### config.mk
export PLATFORM = ihp-sg13g2
export DESIGN_NAME = alarm_timekeeper
export DESIGN_NICKNAME = d
export VERILOG_FILES = /design/src/rtl/alarm_timekeeper.sv
export SDC_FILE = /design/constraint.sdc
export NUM_CORES = 1
export LEC_CHECK = 0
export BUFFER_PORTS_ARGS = -buffer_cell sg13g2_buf_2
export CAP_MARGIN = 20
export CORE_MARGIN = 25
export CORE_UTILIZATION = 50
export DETAILED_ROUTE_END_ITERATION = 12
export GPL_TIMING_DRIVEN = 0
export MAX_ROUTING_LAYER = Metal4
export PLACE_DENSITY_LB_ADDON = 0.08
export SYNTH_ARGS = -nofsm -noshare
export SYNTH_HDL_FRONTEND = slang
export SYNTH_SLANG_ARGS = --single-unit
### constraint.sdc
create_clock -name Clk -period 1.2 [get_ports Clk]
set_clock_uncertainty 0.15 [all_clocks]
set_input_delay 0.24 -clock Clk [delete_from_list [all_inputs] [get_ports Clk]]
set_output_delay 0.24 -clock Clk [all_outputs]
set_load 0.005 [all_outputs]
### src/rtl/alarm_timekeeper.sv
// -----------------------------------------------------------------------------
// alarm_timekeeper
//
// 24-hour HH:MM:SS timekeeper with one HH:MM alarm and a buzzer output.
// Everything runs on Clk; the 1 Hz Sec_clk is treated as an asynchronous data
// input. It is synchronised and edge-detected into a one-cycle tick.
//
// Optional feature: define ALARM_SNOOZE_EN to build the SNOOZE state, its
// counter and the Snooze input. Without it, Snooze is accepted and ignored.
//
// Ports:
//   Clk        in   system clock (50 MHz)
//   Rst_n      in   synchronous active-low reset
//   Sec_clk    in   1 Hz square wave, async; each rising edge is one second
//   Mode       in   00/11 run, 01 set time, 10 set alarm
//   Inc_min    in   pulse: +1 minute of the register selected by Mode
//   Inc_hr     in   pulse: +1 hour of the register selected by Mode
//   Alarm_on   in   level: alarm armed
//   Stop       in   pulse: silence the alarm
//   Snooze     in   pulse: snooze (ALARM_SNOOZE_EN builds only)
//   Hours      out  current hour 0..23
//   Minutes    out  current minute 0..59
//   Seconds    out  current second 0..59
//   Al_hours   out  alarm hour
//   Al_minutes out  alarm minute
//   Buzzer     out  1 while ringing
//   Dbg_state  out  FSM state register (0 IDLE, 1 RINGING, 2 SNOOZE)
//
// Handshake: there are no valid/ready channels; Inc_min, Inc_hr, Stop and
// Snooze are single-cycle pulses acted on at the Clk edge where they are high.
// -----------------------------------------------------------------------------
module alarm_timekeeper #(
  parameter int RING_SECS     = 60,
  parameter int SNOOZE_MIN    = 5,
  parameter int ALARM_RST_HR  = 6,
  parameter int ALARM_RST_MIN = 0
) (
  input  logic       Clk,
  input  logic       Rst_n,
  input  logic       Sec_clk,
  input  logic [1:0] Mode,
  input  logic       Inc_min,
  input  logic       Inc_hr,
  input  logic       Alarm_on,
  input  logic       Stop,
  input  logic       Snooze,
  output logic [4:0] Hours,
  output logic [5:0] Minutes,
  output logic [5:0] Seconds,
  output logic [4:0] Al_hours,
  output logic [5:0] Al_minutes,
  output logic       Buzzer,
  output logic [1:0] Dbg_state
);

`ifdef ALARM_SNOOZE_EN
  localparam int SNZ_TICKS = SNOOZE_MIN * 60;

  typedef enum logic [1:0] {
    IDLE    = 2'd0,
    RINGING = 2'd1,
    SNOOZE  = 2'd2
  } state_t;
`else
  typedef enum logic [1:0] {
    IDLE    = 2'd0,
    RINGING = 2'd1
  } state_t;

  logic unused_snooze;
  assign unused_snooze = Snooze;
`endif

  state_t state_q, state_d;

  // ---------------------------------------------------------------------------
  // Sec_clk synchroniser and rising-edge detector. All three flops reset to 1
  // so a Sec_clk that is already high when reset releases is not seen as an
  // edge.
  // ---------------------------------------------------------------------------
  logic sync1, sync2, hist;
  logic tick;

  always_ff @(posedge Clk) begin
    if (!Rst_n) begin
      sync1 <= 1'b1;
      sync2 <= 1'b1;
      hist  <= 1'b1;
    end else begin
      sync1 <= Sec_clk;
      sync2 <= sync1;
      hist  <= sync2;
    end
  end

  assign tick = sync2 & ~hist;

  logic set_time, set_alarm;
  assign set_time  = (Mode == 2'b01);
  assign set_alarm = (Mode == 2'b10);

  // ---------------------------------------------------------------------------
  // Time of day
  // ---------------------------------------------------------------------------
  always_ff @(posedge Clk) begin
    if (!Rst_n) begin
      Hours   <= '0;
      Minutes <= '0;
      Seconds <= '0;
    end else if (set_time) begin
      Seconds <= '0;
      if (Inc_min) Minutes <= (Minutes == 6'd59) ? 6'd0 : Minutes + 6'd1;
      if (Inc_hr)  Hours   <= (Hours == 5'd23)   ? 5'd0 : Hours + 5'd1;
    end else if (tick) begin
      if (Seconds == 6'd59) begin
        Seconds <= '0;
        if (Minutes == 6'd59) begin
          Minutes <= '0;
          Hours   <= (Hours == 5'd23) ? 5'd0 : Hours + 5'd1;
        end else begin
          Minutes <= Minutes + 6'd1;
        end
      end else begin
        Seconds <= Seconds + 6'd1;
      end
    end
  end

  // ---------------------------------------------------------------------------
  // Alarm time register
  // ---------------------------------------------------------------------------
  always_ff @(posedge Clk) begin
    if (!Rst_n) begin
      Al_hours   <= 5'(ALARM_RST_HR);
      Al_minutes <= 6'(ALARM_RST_MIN);
    end else if (set_alarm) begin
      if (Inc_min) Al_minutes <= (Al_minutes == 6'd59) ? 6'd0 : Al_minutes + 6'd1;
      if (Inc_hr)  Al_hours   <= (Al_hours == 5'd23)   ? 5'd0 : Al_hours + 5'd1;
    end
  end

  // ---------------------------------------------------------------------------
  // Trigger: compare only in the cycle right after a tick advanced the time.
  // Tying the compare to the tick stops the alarm from re-firing for the rest
  // of the matching second and stops set-time edits from ever firing it.
  // ---------------------------------------------------------------------------
  logic tick_d;
  logic trigger;

  always_ff @(posedge Clk) begin
    if (!Rst_n) tick_d <= 1'b0;
    else        tick_d <= tick & ~set_time;
  end

  assign trigger = tick_d & Alarm_on & ~set_time &
                   (Hours == Al_hours) & (Minutes == Al_minutes) &
                   (Seconds == 6'd0);

  // ---------------------------------------------------------------------------
  // Ring / snooze FSM
  // ---------------------------------------------------------------------------
  logic [7:0] ring_cnt;
`ifdef ALARM_SNOOZE_EN
  logic [11:0] snz_cnt;
`endif

  always_comb begin
    state_d = state_q;
    case (state_q)
      IDLE: begin
        if (trigger) state_d = RINGING;
      end
      RINGING: begin
        if (Stop)           state_d = IDLE;
        else if (!Alarm_on) state_d = IDLE;
`ifdef ALARM_SNOOZE_EN
        else if (Snooze)    state_d = SNOOZE;
`endif
        else if (tick && ring_cnt == 8'(RING_SECS - 1)) state_d = IDLE;
      end
`ifdef ALARM_SNOOZE_EN
      SNOOZE: begin
        if (Stop || !Alarm_on) state_d = IDLE;
        else if (tick && snz_cnt == 12'(SNZ_TICKS - 1)) state_d = RINGING;
      end
`endif
      default: state_d = IDLE;
    endcase
  end

  always_ff @(posedge Clk) begin
    if (!Rst_n) begin
      state_q <= IDLE;
      Buzzer  <= 1'b0;
    end else begin
      state_q <= state_d;
      Buzzer  <= (state_d == RINGING);
    end
  end

  // Counters run only while the FSM stays in their state; any entry clears.
  always_ff @(posedge Clk) begin
    if (!Rst_n) begin
      ring_cnt <= '0;
    end else if (state_q == RINGING && state_d == RINGING) begin
      if (tick) ring_cnt <= ring_cnt + 8'd1;
    end else begin
      ring_cnt <= '0;
    end
  end

`ifdef ALARM_SNOOZE_EN
  always_ff @(posedge Clk) begin
    if (!Rst_n) begin
      snz_cnt <= '0;
    end else if (state_q == SNOOZE && state_d == SNOOZE) begin
      if (tick) snz_cnt <= snz_cnt + 12'd1;
    end else begin
      snz_cnt <= '0;
    end
  end
`endif

  assign Dbg_state = state_q;

endmodule

### ihp-sg13g2_excerpts/config.mk
# Some lines of ihp-sg13g2/config.mk
# A value set with ?= is a default, which the design's own settings replace.
export DONT_USE_CELLS += \
sg13g2_lgcp_1 \
sg13g2_sighold \
sg13g2_slgcp_1 \
sg13g2_dfrbp_2
export IO_PLACER_V ?= Metal2
export IO_PLACER_H ?= Metal3
export CORE_MARGIN ?= 17.5
export PLACE_DENSITY ?= 0.65
export MIN_ROUTING_LAYER    ?= Metal2
export MAX_ROUTING_LAYER    ?= Metal5
### ihp-sg13g2_excerpts/tech.lef
# Some lines of ihp-sg13g2/lef/sg13g2_tech.lef
LAYER Metal1
  TYPE ROUTING ;
  DIRECTION HORIZONTAL ;
  PITCH 0.42 ;
  WIDTH 0.16 ;
END Metal1
LAYER Metal2
  TYPE ROUTING ;
  DIRECTION VERTICAL ;
  PITCH 0.48 ;
  WIDTH 0.20 ;
END Metal2
LAYER Metal3
  TYPE ROUTING ;
  DIRECTION HORIZONTAL ;
  PITCH 0.42 ;
  WIDTH 0.20 ;
END Metal3
LAYER Metal4
  TYPE ROUTING ;
  DIRECTION VERTICAL ;
  PITCH 0.48 ;
  WIDTH 0.20 ;
END Metal4
LAYER Metal5
  TYPE ROUTING ;
  DIRECTION HORIZONTAL ;
  PITCH 0.42 ;
  WIDTH 0.20 ;
END Metal5
# Some lines of ihp-sg13g2/lef/sg13g2_stdcell.lef
SITE CoreSite
  CLASS CORE ;
  SIZE 0.48 BY 3.78 ;
END CoreSite
### ihp-sg13g2_excerpts/setRC.tcl
# Some lines of ihp-sg13g2/setRC.tcl
# Resistance in kohm and capacitance in pF, per um of wire. Final timing uses extracted values instead.
set_layer_rc -layer Metal2 -resistance 2.53519E-03 -capacitance 1.69121E-04
set_layer_rc -layer Metal3 -resistance 1.54329E-03 -capacitance 1.82832E-04
set_layer_rc -layer Metal4 -resistance 6.31424E-04 -capacitance 1.66454E-04
set_layer_rc -layer Metal5 -resistance 6.84051E-04 -capacitance 8.57431E-05
set_wire_rc -signal -resistance 2.07259E-03 -capacitance 1.73072E-04
set_wire_rc -clock -resistance 2.48603E-03 -capacitance 1.44812E-04
### ihp-sg13g2_excerpts/cells.lib
/* Excerpt of the cell library that the flow read, with its values unchanged. Cells: for some kinds
   of gate, the type with the most total area after synthesis of run 1. Some cells of the worst
   setup path after layout of run 1 are included. Some of that path's arcs have their delay table,
   in full. Other cells, attributes and tables are omitted. */
/* ihp-sg13g2/lib/sg13g2_stdcell_typ_1p20V_25C.lib */
library (sg13g2_stdcell_typ_1p20V_25C) {
  delay_model : table_lookup;
  capacitive_load_unit (1,pf);
  leakage_power_unit : "1pW";
  time_unit : "1ns";
  voltage_unit : "1V";
  nom_temperature : 25;
  nom_voltage : 1.2;
  operating_conditions (sg13g2_stdcell_typ_1p20V_25C) {
    process : 1;
    temperature : 25;
    voltage : 1.2;
  }
  lu_table_template (TIMING_DELAY_7x7ds1) {
    variable_1 : input_net_transition;
    variable_2 : total_output_net_capacitance;
  }
  cell (sg13g2_a21oi_1) {
    area : 9.072;
    cell_leakage_power : 114.477;
    pin (Y) {
      direction : "output";
      function : "!((A1*A2)+B1)";
      max_capacitance : 0.3;
    }
    pin (A1) {
      direction : "input";
      capacitance : 0.00301392;
    }
    pin (A2) {
      direction : "input";
      capacitance : 0.00304949;
    }
    pin (B1) {
      direction : "input";
      capacitance : 0.00287829;
    }
  }
  cell (sg13g2_a21oi_2) {
    area : 14.5152;
    pin (Y) {
      direction : "output";
      function : "!((A1*A2)+B1)";
      max_capacitance : 0.6;
      timing () {
        related_pin : "A1";
        timing_sense : negative_unate;
        timing_type : combinational;
        cell_fall (TIMING_DELAY_7x7ds1) {
          index_1 ("0.0186, 0.0966, 0.174, 0.3294, 0.6408, 1.263, 2.5074");
          index_2 ("0.001, 0.0468, 0.078, 0.1296, 0.216, 0.36, 0.6");
          values ( \
            "0.0360945, 0.133629, 0.197825, 0.303535, 0.480483, 0.774502, 1.26474", \
            "0.0637239, 0.17566, 0.240317, 0.346135, 0.522742, 0.817585, 1.30751", \
            "0.0806653, 0.212489, 0.280869, 0.38807, 0.564745, 0.85905, 1.34941", \
            "0.103948, 0.270867, 0.350547, 0.467041, 0.647822, 0.942339, 1.43191", \
            "0.136403, 0.357858, 0.45845, 0.598073, 0.801582, 1.10925, 1.60085", \
            "0.179835, 0.48178, 0.614215, 0.795996, 1.04603, 1.40259, 1.93011", \
            "0.237309, 0.647697, 0.831107, 1.07427, 1.40553, 1.85557, 2.48591" \
          );
        }
      }
    }
    pin (A1) {
      direction : "input";
      capacitance : 0.00581304;
    }
    pin (A2) {
      direction : "input";
      capacitance : 0.00608028;
    }
    pin (B1) {
      direction : "input";
      capacitance : 0.00564011;
    }
  }
  cell (sg13g2_and3_1) {
    area : 12.7008;
    pin (X) {
      direction : "output";
      function : "(A*B*C)";
      max_capacitance : 0.3;
      timing () {
        related_pin : "C";
        timing_sense : positive_unate;
        timing_type : combinational;
        cell_rise (TIMING_DELAY_7x7ds1) {
          index_1 ("0.0186, 0.0966, 0.174, 0.3294, 0.6408, 1.263, 2.5074");
          index_2 ("0.001, 0.0234, 0.039, 0.0648, 0.108, 0.18, 0.3");
          values ( \
            "0.102966, 0.178324, 0.22243, 0.294124, 0.413739, 0.612853, 0.944214", \
            "0.132, 0.208011, 0.252019, 0.323793, 0.443281, 0.642261, 0.973695", \
            "0.152779, 0.230248, 0.274508, 0.346346, 0.466001, 0.665074, 0.997022", \
            "0.18448, 0.264937, 0.309197, 0.381143, 0.500783, 0.699853, 1.03113", \
            "0.230182, 0.31692, 0.361601, 0.433694, 0.553215, 0.752401, 1.08406", \
            "0.288852, 0.39, 0.4359, 0.508476, 0.62829, 0.827051, 1.15799", \
            "0.366046, 0.489932, 0.541633, 0.617824, 0.73948, 0.938305, 1.27002" \
          );
        }
      }
    }
    pin (A) {
      direction : "input";
      capacitance : 0.00253572;
    }
    pin (B) {
      direction : "input";
      capacitance : 0.00251441;
    }
    pin (C) {
      direction : "input";
      capacitance : 0.00252248;
    }
  }
  cell (sg13g2_dfrbpq_1) {
    area : 48.9888;
    cell_leakage_power : 510.516;
    pin (Q) {
      direction : "output";
      function : "IQ";
      max_capacitance : 0.3;
    }
    pin (CLK) {
      direction : "input";
      capacitance : 0.00276968;
    }
    pin (D) {
      direction : "input";
      capacitance : 0.00141962;
    }
    pin (RESET_B) {
      direction : "input";
      capacitance : 0.00508666;
    }
    ff (IQ,IQN) {
      clear : "RESET_B'";
      clocked_on : "CLK";
      next_state : "D";
    }
  }
  cell (sg13g2_nor2_1) {
    area : 7.2576;
    cell_leakage_power : 82.9235;
    pin (Y) {
      direction : "output";
      function : "!(A+B)";
      max_capacitance : 0.3;
    }
    pin (A) {
      direction : "input";
      capacitance : 0.00304068;
    }
    pin (B) {
      direction : "input";
      capacitance : 0.00291906;
    }
  }
  cell (sg13g2_o21ai_1) {
    area : 9.072;
    cell_leakage_power : 126.64;
    pin (Y) {
      direction : "output";
      function : "!((A1+A2)*B1)";
      max_capacitance : 0.3;
    }
    pin (A1) {
      direction : "input";
      capacitance : 0.00337155;
    }
    pin (A2) {
      direction : "input";
      capacitance : 0.0033406;
    }
    pin (B1) {
      direction : "input";
      capacitance : 0.00320963;
    }
  }
  cell (sg13g2_xor2_1) {
    area : 14.5152;
    cell_leakage_power : 184.817;
    pin (X) {
      direction : "output";
      function : "(A^B)";
      max_capacitance : 0.3;
    }
    pin (A) {
      direction : "input";
      capacitance : 0.00574527;
    }
    pin (B) {
      direction : "input";
      capacitance : 0.00513561;
    }
  }
}
# Cells and area after synthesis of run 1, for the excerpt's cell types
[synth_cells_by_type] cell_type="dfrbpq_1" count=41 area_um2=2008.5
[synth_cells_by_type] cell_type="xor2_1" count=18 area_um2=261.3
[synth_cells_by_type] cell_type="nor2_1" count=25 area_um2=181.4
[synth_cells_by_type] cell_type="o21ai_1" count=16 area_um2=145.2
[synth_cells_by_type] cell_type="a21oi_1" count=14 area_um2=127.0
[synth_cells_by_type] cell_type="a21oi_2" count=1 area_um2=14.5
[synth_cells_by_type] cell_type="and3_1" count=1 area_um2=12.7
[synth_cells_by_type] cell_type="types not in the excerpt (25)" count=119 area_um2=1172.0
[synth_cells_by_type] cell_type="all cells" count=235 area_um2=3922.7

# Slew, load and delay along the final worst setup path of run 1
# Extracted parasitics: loads include the wires, and delays are computed at the effective capacitance, not at the whole load.
[layout_launch] kind="reg2reg" launch_clk_at_ns=0.2258
[layout_path_arcs] cell_type="dfrbpq_2" pins="CLK -> Q" edges="rise -> rise" wire_delay_in_ns=0.0000 input_slew_ns=0.0432 fanout=4 output_load_pF=0.0206 cell_delay_ns=0.2100
[layout_path_arcs] cell_type="and3_1" pins="C -> X" edges="rise -> rise" wire_delay_in_ns=0.0003 input_slew_ns=0.0541 fanout=2 output_load_pF=0.0089 cell_delay_ns=0.1428
[layout_path_arcs] cell_type="and4_2" pins="D -> X" edges="rise -> rise" wire_delay_in_ns=0.0001 input_slew_ns=0.0532 fanout=2 output_load_pF=0.0182 cell_delay_ns=0.2177
[layout_path_arcs] cell_type="buf_8" pins="A -> X" edges="rise -> rise" wire_delay_in_ns=0.0003 input_slew_ns=0.0694 fanout=2 output_load_pF=0.0117 cell_delay_ns=0.0847
[layout_path_arcs] cell_type="a21oi_2" pins="A1 -> Y" edges="rise -> fall" wire_delay_in_ns=0.0001 input_slew_ns=0.0218 fanout=6 output_load_pF=0.0277 cell_delay_ns=0.0942
[layout_path_arcs] cell_type="buf_1" pins="A -> X" edges="fall -> fall" wire_delay_in_ns=0.0005 input_slew_ns=0.0986 fanout=1 output_load_pF=0.0055 cell_delay_ns=0.0974
[layout_path_arcs] cell_type="nor2b_1" pins="B_N -> Y" edges="fall -> fall" wire_delay_in_ns=0.0000 input_slew_ns=0.0289 fanout=1 output_load_pF=0.0038 cell_delay_ns=0.0700
[layout_path_arcs] cell_type="nor3_1" pins="C -> Y" edges="fall -> rise" wire_delay_in_ns=0.0000 input_slew_ns=0.0347 fanout=1 output_load_pF=0.0029 cell_delay_ns=0.0774
[layout_path_end] arrival_ns=1.2215 required_ns=1.1466 path_slack_ns=-0.0748

==> summary.md, run 1 <==
| Metric | Value |
|---|---|
| Outcome | finished, violations left |
| Failing checks | negative setup slack |
| Grt Metal3 use | 7.85% |
| Final HPWL DP | 5380 um |
| Register area | 2020 sq um |
| Critical path required time | 1.15 ns |
| # hold bufs at CTS | 0 |
| Synth top area share | 51.2% |
| Clock latency on the worst-skew pair | 0.23 ns |
| Vias per cell | 5.19 |
| Nets@finish | 362 |
| Metal4 wire length | 173 um |
| Tapcell count | 0 |
| Synthesized area | 3920 sq um |
| CP max-delay cell | and4_2 |
| Mapped Cells | 235 |
| Top cells by count, synth | dfrbpq_1, nor2_1, xor2_1 |
| Worst setup path class | flop to flop |
| Die Y | 139 um |
| Flops & latches, synth | 41 |
| Starting Density | 51.4% |
| Mux contribution to synthesized area | 0.925% |
| Seq/Total Area, Yosys | 51.2% |
| # IOs | 41 |
| Synth top area cells | dfrbpq_1, xor2_1, nor2_1 |
| Total congestion overflow | 0 |
| Post-route ant nets | 0 |
| # H-tree levels | 3 |
| Rows | 23 |
| Sink Count | 41 |
| CP max stage delay | 0.22 ns |
| PD cells | 514 nW/um^2 |
| GPL Wtd Cong | 0.621 |
| Synth warnings | 1 |
| Unrepaired setup endpoints after global routing | yes |
| FMAX | 0.784 GHz |
| Sum of negative setup slack | -0.662 ns |
| Leakage | 189 nW |
| Hold Path Class | input port to flop |
| Non-Filler Instances | 357 |
| Number of vias in the routed layout | 1853 |
| First-pass GRT wire length | 11500 um |
| Compound-Gate Fraction of Synth Area | 9.53% |
| Metal2 usage | 14.0% |
| # diodes | 0 |
| Yosys top cell by area | dfrbpq_1 |
| Core Area | 7640 sq um |
| Post-synthesis xor/xnor area fraction | 9.62% |
| Maximum clock path buffer count | 2 |
| Initial antenna violation count | 0 |
| Iteration-0 DRC Markers | 124 |
| Slew Viols, Final | 0 |
| Share of layout cells above drive strength 1 | 20.7% |
| Global Route Usage Sum | 7.34% |
| Max-fanout violation count | 0 |
| Residual DRC count | 0 |
| DR WL/cell | 20.8 um |
| CTS tree | done |
| Fin. Hold Viols | 0 |
| Initial DRT Pass Iterations | 4 |
| DIE AREA | 19200 sq um |
| CP max FO | 6 |
| Min cycle time layout | 1.27 ns |
| Min Hold Slack | 0.0212 ns |
| Worst vdd ir | 0.00903 V |
| Final worst slack | -0.0748 ns |
| Primary FF master, synth | dfrbpq_1 |
| Area of the multi-input gates | 1780 sq um |
| Util after Layout | 65.6% |
| Worst-Margin Slew | 0.252 ns |
| Syn Area/Cell | 16.7 sq um |
| Die X | 139 um |
| Simple-gate area share of the yosys netlist | 24.2% |
| # port buffers | 37 |
| CP endpoint kind | flop |
| WL Metal2 | 4110 um |
| Worst setup SP type | flop |
| Metal3 wire length | 3140 um |
| Final wirelength | 7420 um |
| GR peak layer | Metal2 |
| Clock Pin Slew Worst Setup and Hold Paths | 0.04 ns |
| Filler cells | 382 |
| Period utilization | 106% |
| Area grow syn2layout | 27.7% |
| Endpoints failing setup | 12 |
| Most common cell in the synthesized netlist | dfrbpq_1 |
| CTS root buffer | buf_4 |
| Distinct cells, synth | 32 |
| Vias in the first global route | 1887 |
| Grt Metal4 use | 0% |
| Crit-path cells | and3_1 -> and4_2 -> buf_8 -> a21oi_2 -> buf_1 -> nor2b_1 -> nor3_1 |
| Placed Cells incl. Taps | 317 |
| CTS buffer count | 9 |
| WP data arrival | 1.22 ns |
| Max Cap Viol | 0 |
| Largest family of logic cells by synthesized area | simple AND/OR/NAND/NOR gates |
| Pin count of the biggest net entering global routing | 9 |
| Worst rel slew slack | 89.9% |
worst paths after layout:
check	depth (start not counted)	end	from	slack, ns
max	7	Minutes[0]$_SDFFE_PN0P_	Seconds[5]$_SDFFE_PP0P_	-0.07
min	2	sync1$_SDFF_PN1_	Sec_clk	0.02
max reg2reg	7	Minutes[0]$_SDFFE_PN0P_	Seconds[5]$_SDFFE_PP0P_	-0.07
min reg2reg	1	sync2$_SDFF_PN1_	sync1$_SDFF_PN1_	0.13
through the flow:
step	instance area, sq um	total power [mW]	setup WS [ns]
floorplan	4210	1.93	0.00302
global placement	4550	1.97	-0.262
detailed placement	4590	1.97	-0.419
CTS	4880	2.60	-0.113
global route	5010	2.66	-0.152
finish	5010	2.58	-0.0748
layout make-up:
cell class,instances,area share [%]
Sequential cell,41,40.4
Multi-Input combinational cell,169,35.6
Timing Repair Buffer,68,12.0
Tie cell,42,6.09
Clock buffer,9,2.61
Inverter,15,1.63
Buffer,6,0.870
Clock inverter,7,0.761
kinds of logic after synthesis:
group,Yosys count
xor gates and xnor gates,26
muxes,2
other,2
DFF,41
buffers and inverters,23
AOI/OAI and AO/OA,38
and+or+nand+nor,103
registers in the layout, indices dropped and copies added, names as in the netlist:
signal      count
ring_cnt        8
Al_minutes      6
Minutes         6
Seconds         6
Al_hours        5
Hours           5
Buzzer          1
hist            1
sync1           1
sync2           1
tick_d          1
per-layer routing:
layer | part of all wire, % | up-vias
Metal4 | 2.3 | 0
Metal1 | - | 1028
Metal2 | 55 | 799
Metal5 | 0 | -
Metal3 | 42 | 26
cell usage in the layout, fill, tap and decap left out, types with 8 or more instances in the layout:
cell type | synthesis | layout
dfrbpq_1 | 41 | 33
buf_2 | 0 | 39
o21ai_1 | 16 | 16
inv_1 | 15 | 22
dfrbpq_2 | 0 | 8
xnor2_1 | 8 | 8
tiehi | 1 | 41
nand2_1 | 14 | 12
xor2_1 | 18 | 18
a21oi_1 | 14 | 12
nand3_1 | 12 | 12
nor2_1 | 25 | 24
buf_4 | 1 | 12
nand2b_1 | 10 | 9
buf_1 | 6 | 31
worst max-delay path: cells and delay by family, from the launching register on:
kind	cells	cell delay (ns)
simple gates	4	0.51
compound gates	1	0.09
buf+inv	2	0.18
flops	1	0.21
what timing repair did:
item | CTS | global route
gates resized for setup | 17 | 13
pin swaps | 23 | 11
setup buffers | 13 | 15
setup endpoints to repair | 21 | 23
where the power goes:
group / switching (mW) / total [mW] / internal, mW
registers: 0.0106 / 1.85 / 1.84
logic: 0.0630 / 0.105 / 0.0422
clock network: 0.323 / 0.616 / 0.293
total: 0.396 / 2.58 / 2.18
(Power assumes the default switching activity.)
==> run 2: changes to the inputs <==
- CTS_CLUSTER_SIZE: default -> 4
- SKIP_LAST_GASP: default -> 1
==> run 2 against run 1 <==
The run still ends with negative setup slack unresolved. Non-clock buffer count up 2. Global-route usage did not move. Core utilization is 0.17 points higher. Register-to-register slack about the same. Critical path type unchanged. Largest cell class unchanged.
==> summary.md, run 2 (synthesized netlist as in run 1, its figures left out) <==
| Metric | Value |
|---|---|
| Crit-path cells | and3_1 -> and4_2 -> buf_8 -> a21oi_2 -> buf_1 -> o21ai_1 -> nor2_1 |
| Metal3 wire length | 3150 um |
| Overall Power | 2.58 mW |
| Post-route ant nets | 0 |
| WL Metal2 | 4140 um |
| CTS root buffer | buf_4 |
| Global Route Usage Sum | 7.34% |
| Tapcell count | 0 |
| Worst setup path class | flop to flop |
| Grt Metal3 use | 7.85% |
| Metal4 wire length | 176 um |
| Initial antenna violation count | 0 |
| Failing checks | negative setup slack |
| Die Y | 139 um |
| CP max stage delay | 0.22 ns |
| Slew Viols, Final | 0 |
| Grt Metal4 use | 0% |
| Worst-Margin Slew | 0.255 ns |
| Initial DRT Pass Iterations | 4 |
| WHS Endpoint | sync1$_SDFF_PN1_ |
| Final worst slack | -0.0802 ns |
| Rows | 23 |
| Max Cap Viol | 0 |
| Worst setup SP type | flop |
| Clock Pin Slew Worst Setup and Hold Paths | 0.04 ns |
| Max-fanout violation count | 0 |
| Number of vias in the routed layout | 1868 |
| # port buffers | 37 |
| GPL Wtd Cong | 0.621 |
| Metal2 usage | 14.0% |
| Most flops, register | ring_cnt |
| Final HPWL DP | 5380 um |
| WHS Path Cells | 2 |
| Leakage | 189 nW |
| Vias in the first global route | 1885 |
| Starting Density | 51.4% |
| Worst rel slew slack | 89.8% |
| Nets@finish | 364 |
| Critical R2R Launch | Seconds[5]$_SDFFE_PP0P_ |
| Most frequent cells in the layout | tiehi, buf_2, dfrbpq_1 |
| WP data arrival | 1.24 ns |
| DR WL/cell | 20.8 um |
| Area grow syn2layout | 28.0% |
| Most common cell after layout, fill and taps aside | tiehi |
| Sink Count | 41 |
| Reg2reg path depth | 7 |
| Filler cells | 382 |
| Area of the multi-input gates | 1780 sq um |
| DIE AREA | 19200 sq um |
| Pin count of the biggest net entering global routing | 9 |
| Max reg flops | 8 |
| GR peak layer | Metal2 |
| Share of layout cells above drive strength 1 | 20.3% |
| Iteration-0 DRC Markers | 133 |
| Total congestion overflow | 0 |
| Period utilization | 107% |
| CP max-delay cell | and4_2 |
| Fin. Hold Viols | 0 |
| Hold Startpoint | Sec_clk |
| Unrepaired setup endpoints after global routing | yes |
| Clock latency on the worst-skew pair | 0.23 ns |
| # diodes | 0 |
| Outcome | finished, violations left |
| Residual DRC count | 0 |
| R2R Setup Slk | -0.08 ns |
| Non-Filler Instances | 359 |
| # IOs | 41 |
| Die X | 139 um |
| Endpoints failing setup | 12 |
| CTS buffer count | 9 |
| FMAX | 0.781 GHz |
| # H-tree levels | 3 |
| PD cells | 513 nW/um^2 |
| Hold Path Class | input port to flop |
| CP max FO | 6 |
| Core Area | 7640 sq um |
| Worst r2r dst | Minutes[3]$_SDFFE_PN0P_ |
| Vias per cell | 5.20 |
| CTS tree | done |
| Critical path required time | 1.16 ns |
| Worst vdd ir | 0.00903 V |
| CP endpoint kind | flop |
| Final wirelength | 7460 um |
| Maximum clock path buffer count | 2 |
| Placed Cells incl. Taps | 317 |
| Min cycle time layout | 1.28 ns |
| Register area | 2020 sq um |
| First-pass GRT wire length | 11500 um |
[run 2: how the worst max path moves through the flow]
stage	start	endpoint	slack, ns	cells past startpoint
after floorplan	sync2$_SDFF_PN1_	Hours[4]$_SDFFE_PN0P_	0.003	7
after CTS	sync2$_SDFF_PN1_	Minutes[0]$_SDFFE_PN0P_	-0.11	8
after global routing	Seconds[4]$_SDFFE_PP0P_	Minutes[3]$_SDFFE_PN0P_	-0.15	7
after global placement	Rst_n	Buzzer$_SDFF_PN0_	-0.26	5
after detailed placement	sync2$_SDFF_PN1_	Hours[4]$_SDFFE_PN0P_	-0.42	9
final	Seconds[5]$_SDFFE_PP0P_	Minutes[3]$_SDFFE_PN0P_	-0.08	7
[run 2: report_power, final]
part / total (mW) / internal, mW / switching [mW]
clock network: 0.616 / 0.293 / 0.323
logic: 0.106 / 0.0422 / 0.0633
registers: 1.85 / 1.84 / 0.0106
total: 2.58 / 2.18 / 0.397
[run 2: routing by layer]
layer / part of all wire (%) / vias up
Metal1: - / 1031
Metal2: 55 / 808
Metal3: 42 / 29
Metal4: 2.4 / 0
Metal5: 0 / -
[run 2: critical path, delay by kind of cell, from the launching register on]
family	cells	cell delay [ns]
and+or+nand+nor	3	0.42
DFF	1	0.21
buffers and inverters	2	0.18
AOI/OAI and AO/OA	2	0.20
[run 2: area by class of cell]
| class | count | share of cell area (%) |
|---|---|---|
| Multi-Input combinational cell | 169 | 35.5 |
| Clock inverter | 7 | 0.759 |
| Clock buffer | 9 | 2.60 |
| Timing Repair Buffer | 70 | 12.3 |
| Sequential cell | 41 | 40.3 |
| Tie cell | 42 | 6.07 |
| Buffer | 6 | 0.867 |
| Inverter | 15 | 1.63 |
[run 2: what timing repair did]
action,4_1_cts,5_1_grt
hold buffers,0,0
setup buffers,13,17
endpoints found under the setup margin,21,23
gates resized for setup,16,13
pin swaps,22,13
[run 2: metrics by stage]
stage | worst slack [ns] | hold WS, ns | util [%] | cell area [sq um] | setup TNS (ns)
after global placement | -0.262 | 0.105 | 59.6 | 4550 | -1.78
after CTS | -0.113 | 0.0146 | 63.9 | 4880 | -1.36
final | -0.0802 | 0.0216 | 65.7 | 5020 | -0.694
after detailed placement | -0.419 | 0.114 | 60.1 | 4590 | -5.43
after floorplan | 0.00302 | 0.103 | - | 4210 | 0
after global routing | -0.152 | 0.00313 | 65.7 | 5020 | -1.82
==> run 3: changes to the inputs <==
- BUFFER_PORTS_ARGS: -buffer_cell sg13g2_buf_2 -> default
- CORE_UTILIZATION: 50 -> 55
- DONT_BUFFER_PORTS: default -> 1
==> run 3 against run 2 <==
The run still ends with negative setup slack unresolved. Cell area shrank 8.2%. Non-clock buffer count down 48. Global-route usage grew 0.65 points. Worst hold slack better by 0.0012 ns. Core utilization increased by 3.4 points. Worst setup slack better by 0.013 ns. Sequential cell count did not move. Critical endpoint is now Minutes[2]$_SDFFE_PN0P_. Largest power group unchanged.
==> summary.md, run 3 (synthesized netlist as in run 1, its figures left out) <==
| Metric | Value |
|---|---|
| Outcome | finished, violations left |
| Failing checks | negative setup slack |
| Initial DRT Pass Iterations | 4 |
| Max-fanout violation count | 0 |
| CP max FO | 7 |
| Critical R2R Launch | Seconds[4]$_SDFFE_PP0P_ |
| Placed Area | 4240 sq um |
| Initial antenna violation count | 0 |
| Max reg flops | 8 |
| CP endpoint kind | flop |
| Filler cells | 314 |
| Min cycle time layout | 1.27 ns |
| # diodes | 0 |
| Fin. Hold Viols | 0 |
| Clock latency on the worst-skew pair | 0.23 ns |
| Tapcell count | 0 |
| Most frequent CP cell | a21oi_2 |
| Most frequent cells in the layout | tiehi, dfrbpq_1, nor2_1 |
| FMAX | 0.789 GHz |
| Total internal power | 2.17 mW |
| # port buffers | 0 |
| Flop pwr share | 72.9% |
| Worst r2r dst | Minutes[2]$_SDFFE_PN0P_ |
| Leakage | 149 nW |
| DIE AREA | 18100 sq um |
| Worst setup SP type | flop |
| GPL Wtd Cong | 0.633 |
| Worst setup path class | flop to flop |
| Util after Layout | 69.1% |
| # H-tree levels | 3 |
| Final HPWL DP | 5220 um |
| Crit-path cells | and3_1 -> and4_1 -> buf_2 -> a21oi_2 -> buf_1 -> o21ai_1 -> a21oi_2 |
| Sw power | 378 uW |
| Vias per cell | 5.35 |
| Die X | 134 um |
| DR WL/cell | 22.5 um |
| Area grow syn2layout | 17.5% |
| Worst path buffer plus inverter count | 2 |
| WHS Path Cells | 3 |
| CTS tree | done |
| Residual DRC count | 0 |
| Clock power frac | 23.8% |
| Total congestion overflow | 0 |
| Iteration-0 DRC Markers | 135 |
| Hold Path Class | input port to flop |
| Endpoints failing setup | 10 |
| Worst vdd ir | 0.0107 V |
| CP max stage delay | 0.23 ns |
| Number of vias in the routed layout | 1663 |
| WP data arrival | 1.22 ns |
| Pin count of the biggest net entering global routing | 10 |
| Sink Count | 41 |
| CP max-delay cell | dfrbpq_2 |
| Final wirelength | 6990 um |
| Most common cell after layout, fill and taps aside | tiehi |
| Maximum clock path buffer count | 2 |
| Min Hold Slack | 0.0227 ns |
| Final worst slack | -0.0675 ns |
| Sum of negative setup slack | -0.282 ns |
| Period utilization | 106% |
| Post-route cell area | 4610 sq um |
| Critical path required time | 1.15 ns |
| Worst rel slew slack | 90.7% |
| WHS Endpoint | Al_minutes[0]$_SDFFE_PN0P_ |
| Reg2reg path depth | 7 |
| PD cells | 553 nW/um^2 |
| Most flops, register | ring_cnt |
| Comb pwr share | 3.4% |
| Unrepaired setup endpoints after global routing | yes |
| First-pass GRT wire length | 11100 um |
| Hold Startpoint | Inc_min |
| Worst-Margin Slew | 0.233 ns |
| Slew Viols, Final | 0 |
| Overall Power | 2.55 mW |
| Rows | 21 |
| Starting Density | 58.8% |
| CTS buffer count | 9 |
| # IOs | 41 |
| R2R Setup Slk | -0.07 ns |
| Die Y | 134 um |
| Max Cap Viol | 0 |
| Post-route ant nets | 0 |
| Vias in the first global route | 1720 |
| Delay-heaviest family, CP | simple AND/OR/NAND/NOR gates |
| Clock Pin Slew Worst Setup and Hold Paths | 0.05 ns |
| CTS root buffer | buf_4 |
| Switch share | 14.8% |
| Core Area | 6670 sq um |
| Global Route Usage Sum | 7.99% |
| Nets@finish | 316 |
| Share of layout cells above drive strength 1 | 11.6% |
run 3: cell types whose count changed in the layout (fill, tap and decap cells not counted):
| cell | before | now |
|---|---|---|
| buf_1 | 33 | 21 |
| buf_4 | 12 | 10 |
| and4_2 | 2 | 1 |
| and2_1 | 6 | 7 |
| and4_1 | 1 | 2 |
| buf_2 | 39 | 3 |
| a21oi_2 | 3 | 2 |
| a21oi_1 | 12 | 13 |
| and2_2 | 1 | 0 |
| dfrbpq_1 | 34 | 30 |
| dlygate4sd3_1 | 0 | 2 |
| dfrbpq_2 | 7 | 11 |
run 3: worst min-delay path: stages:
cell     delay (ns)
nand2_1        0.03
xor2_1         0.07
nor2_1         0.03
run 3: layer usage:
metal | global-route usage, % | part of all wire [%] | vias to the layer above | routed length [um]
Metal1 | - | - | 941 | -
Metal2 | 14.9 | 56 | 703 | 3910
Metal3 | 8.80 | 43 | 19 | 2980
Metal4 | 0 | 1.4 | 0 | 98
Metal5 | - | 0 | - | 0
run 3: power groups by stage:
stage / combinational, mW / sequential (mW) / clock [mW]
after global routing: 0.0976 / 1.86 / 0.690
after CTS: 0.0826 / 1.86 / 0.630
after floorplan: 0.0605 / 1.87 / 0
after global placement: 0.0724 / 1.88 / 0
after detailed placement: 0.0753 / 1.88 / 0
final: 0.0855 / 1.86 / 0.606
run 3: per-stage QoR:
stage / worst slack [ns] / cells
finish: -0.0675 / 311
global route: -0.147 / 311
CTS: -0.0700 / 311
detailed placement: -0.273 / 279
global placement: -0.236 / 275
floorplan: 0.00302 / 275
run 3: worst max-delay path by stage:
stage | to | depth (start not counted) | slack [ns] | startpoint
2_1_floorplan | Hours[4]$_SDFFE_PN0P_ | 7 | 0.003 | sync2$_SDFF_PN1_
3_3_place_gp | Buzzer$_SDFF_PN0_ | 5 | -0.24 | Rst_n
3_5_place_dp | Hours[4]$_SDFFE_PN0P_ | 7 | -0.27 | Minutes[1]$_SDFFE_PN0P_
4_1_cts | Minutes[2]$_SDFFE_PN0P_ | 7 | -0.07 | Seconds[4]$_SDFFE_PP0P_
5_1_grt | Minutes[2]$_SDFFE_PN0P_ | 7 | -0.15 | Seconds[4]$_SDFFE_PP0P_
6_report | Minutes[2]$_SDFFE_PN0P_ | 7 | -0.07 | Seconds[4]$_SDFFE_PP0P_
run 3: repair_timing:
action	4_1_cts	5_1_grt
setup buffers	16	4
pin swaps	11	12
gates cloned	0	0
hold endpoints to repair	3	0
setup endpoints to repair	20	21
gates resized for setup	21	3
hold buffers	2	0
run 3: layout make-up:
cell class	instances	area [sq um]	area share [%]
Multi-Input combinational cell	169	1770	38.5
Timing Repair Buffer	22	207	4.49
Clock inverter	7	38.1	0.827
Buffer	6	43.5	0.945
Sequential cell	41	2030	44.0
Inverter	15	81.6	1.77
Tie cell	42	305	6.61
Clock buffer	9	131	2.83
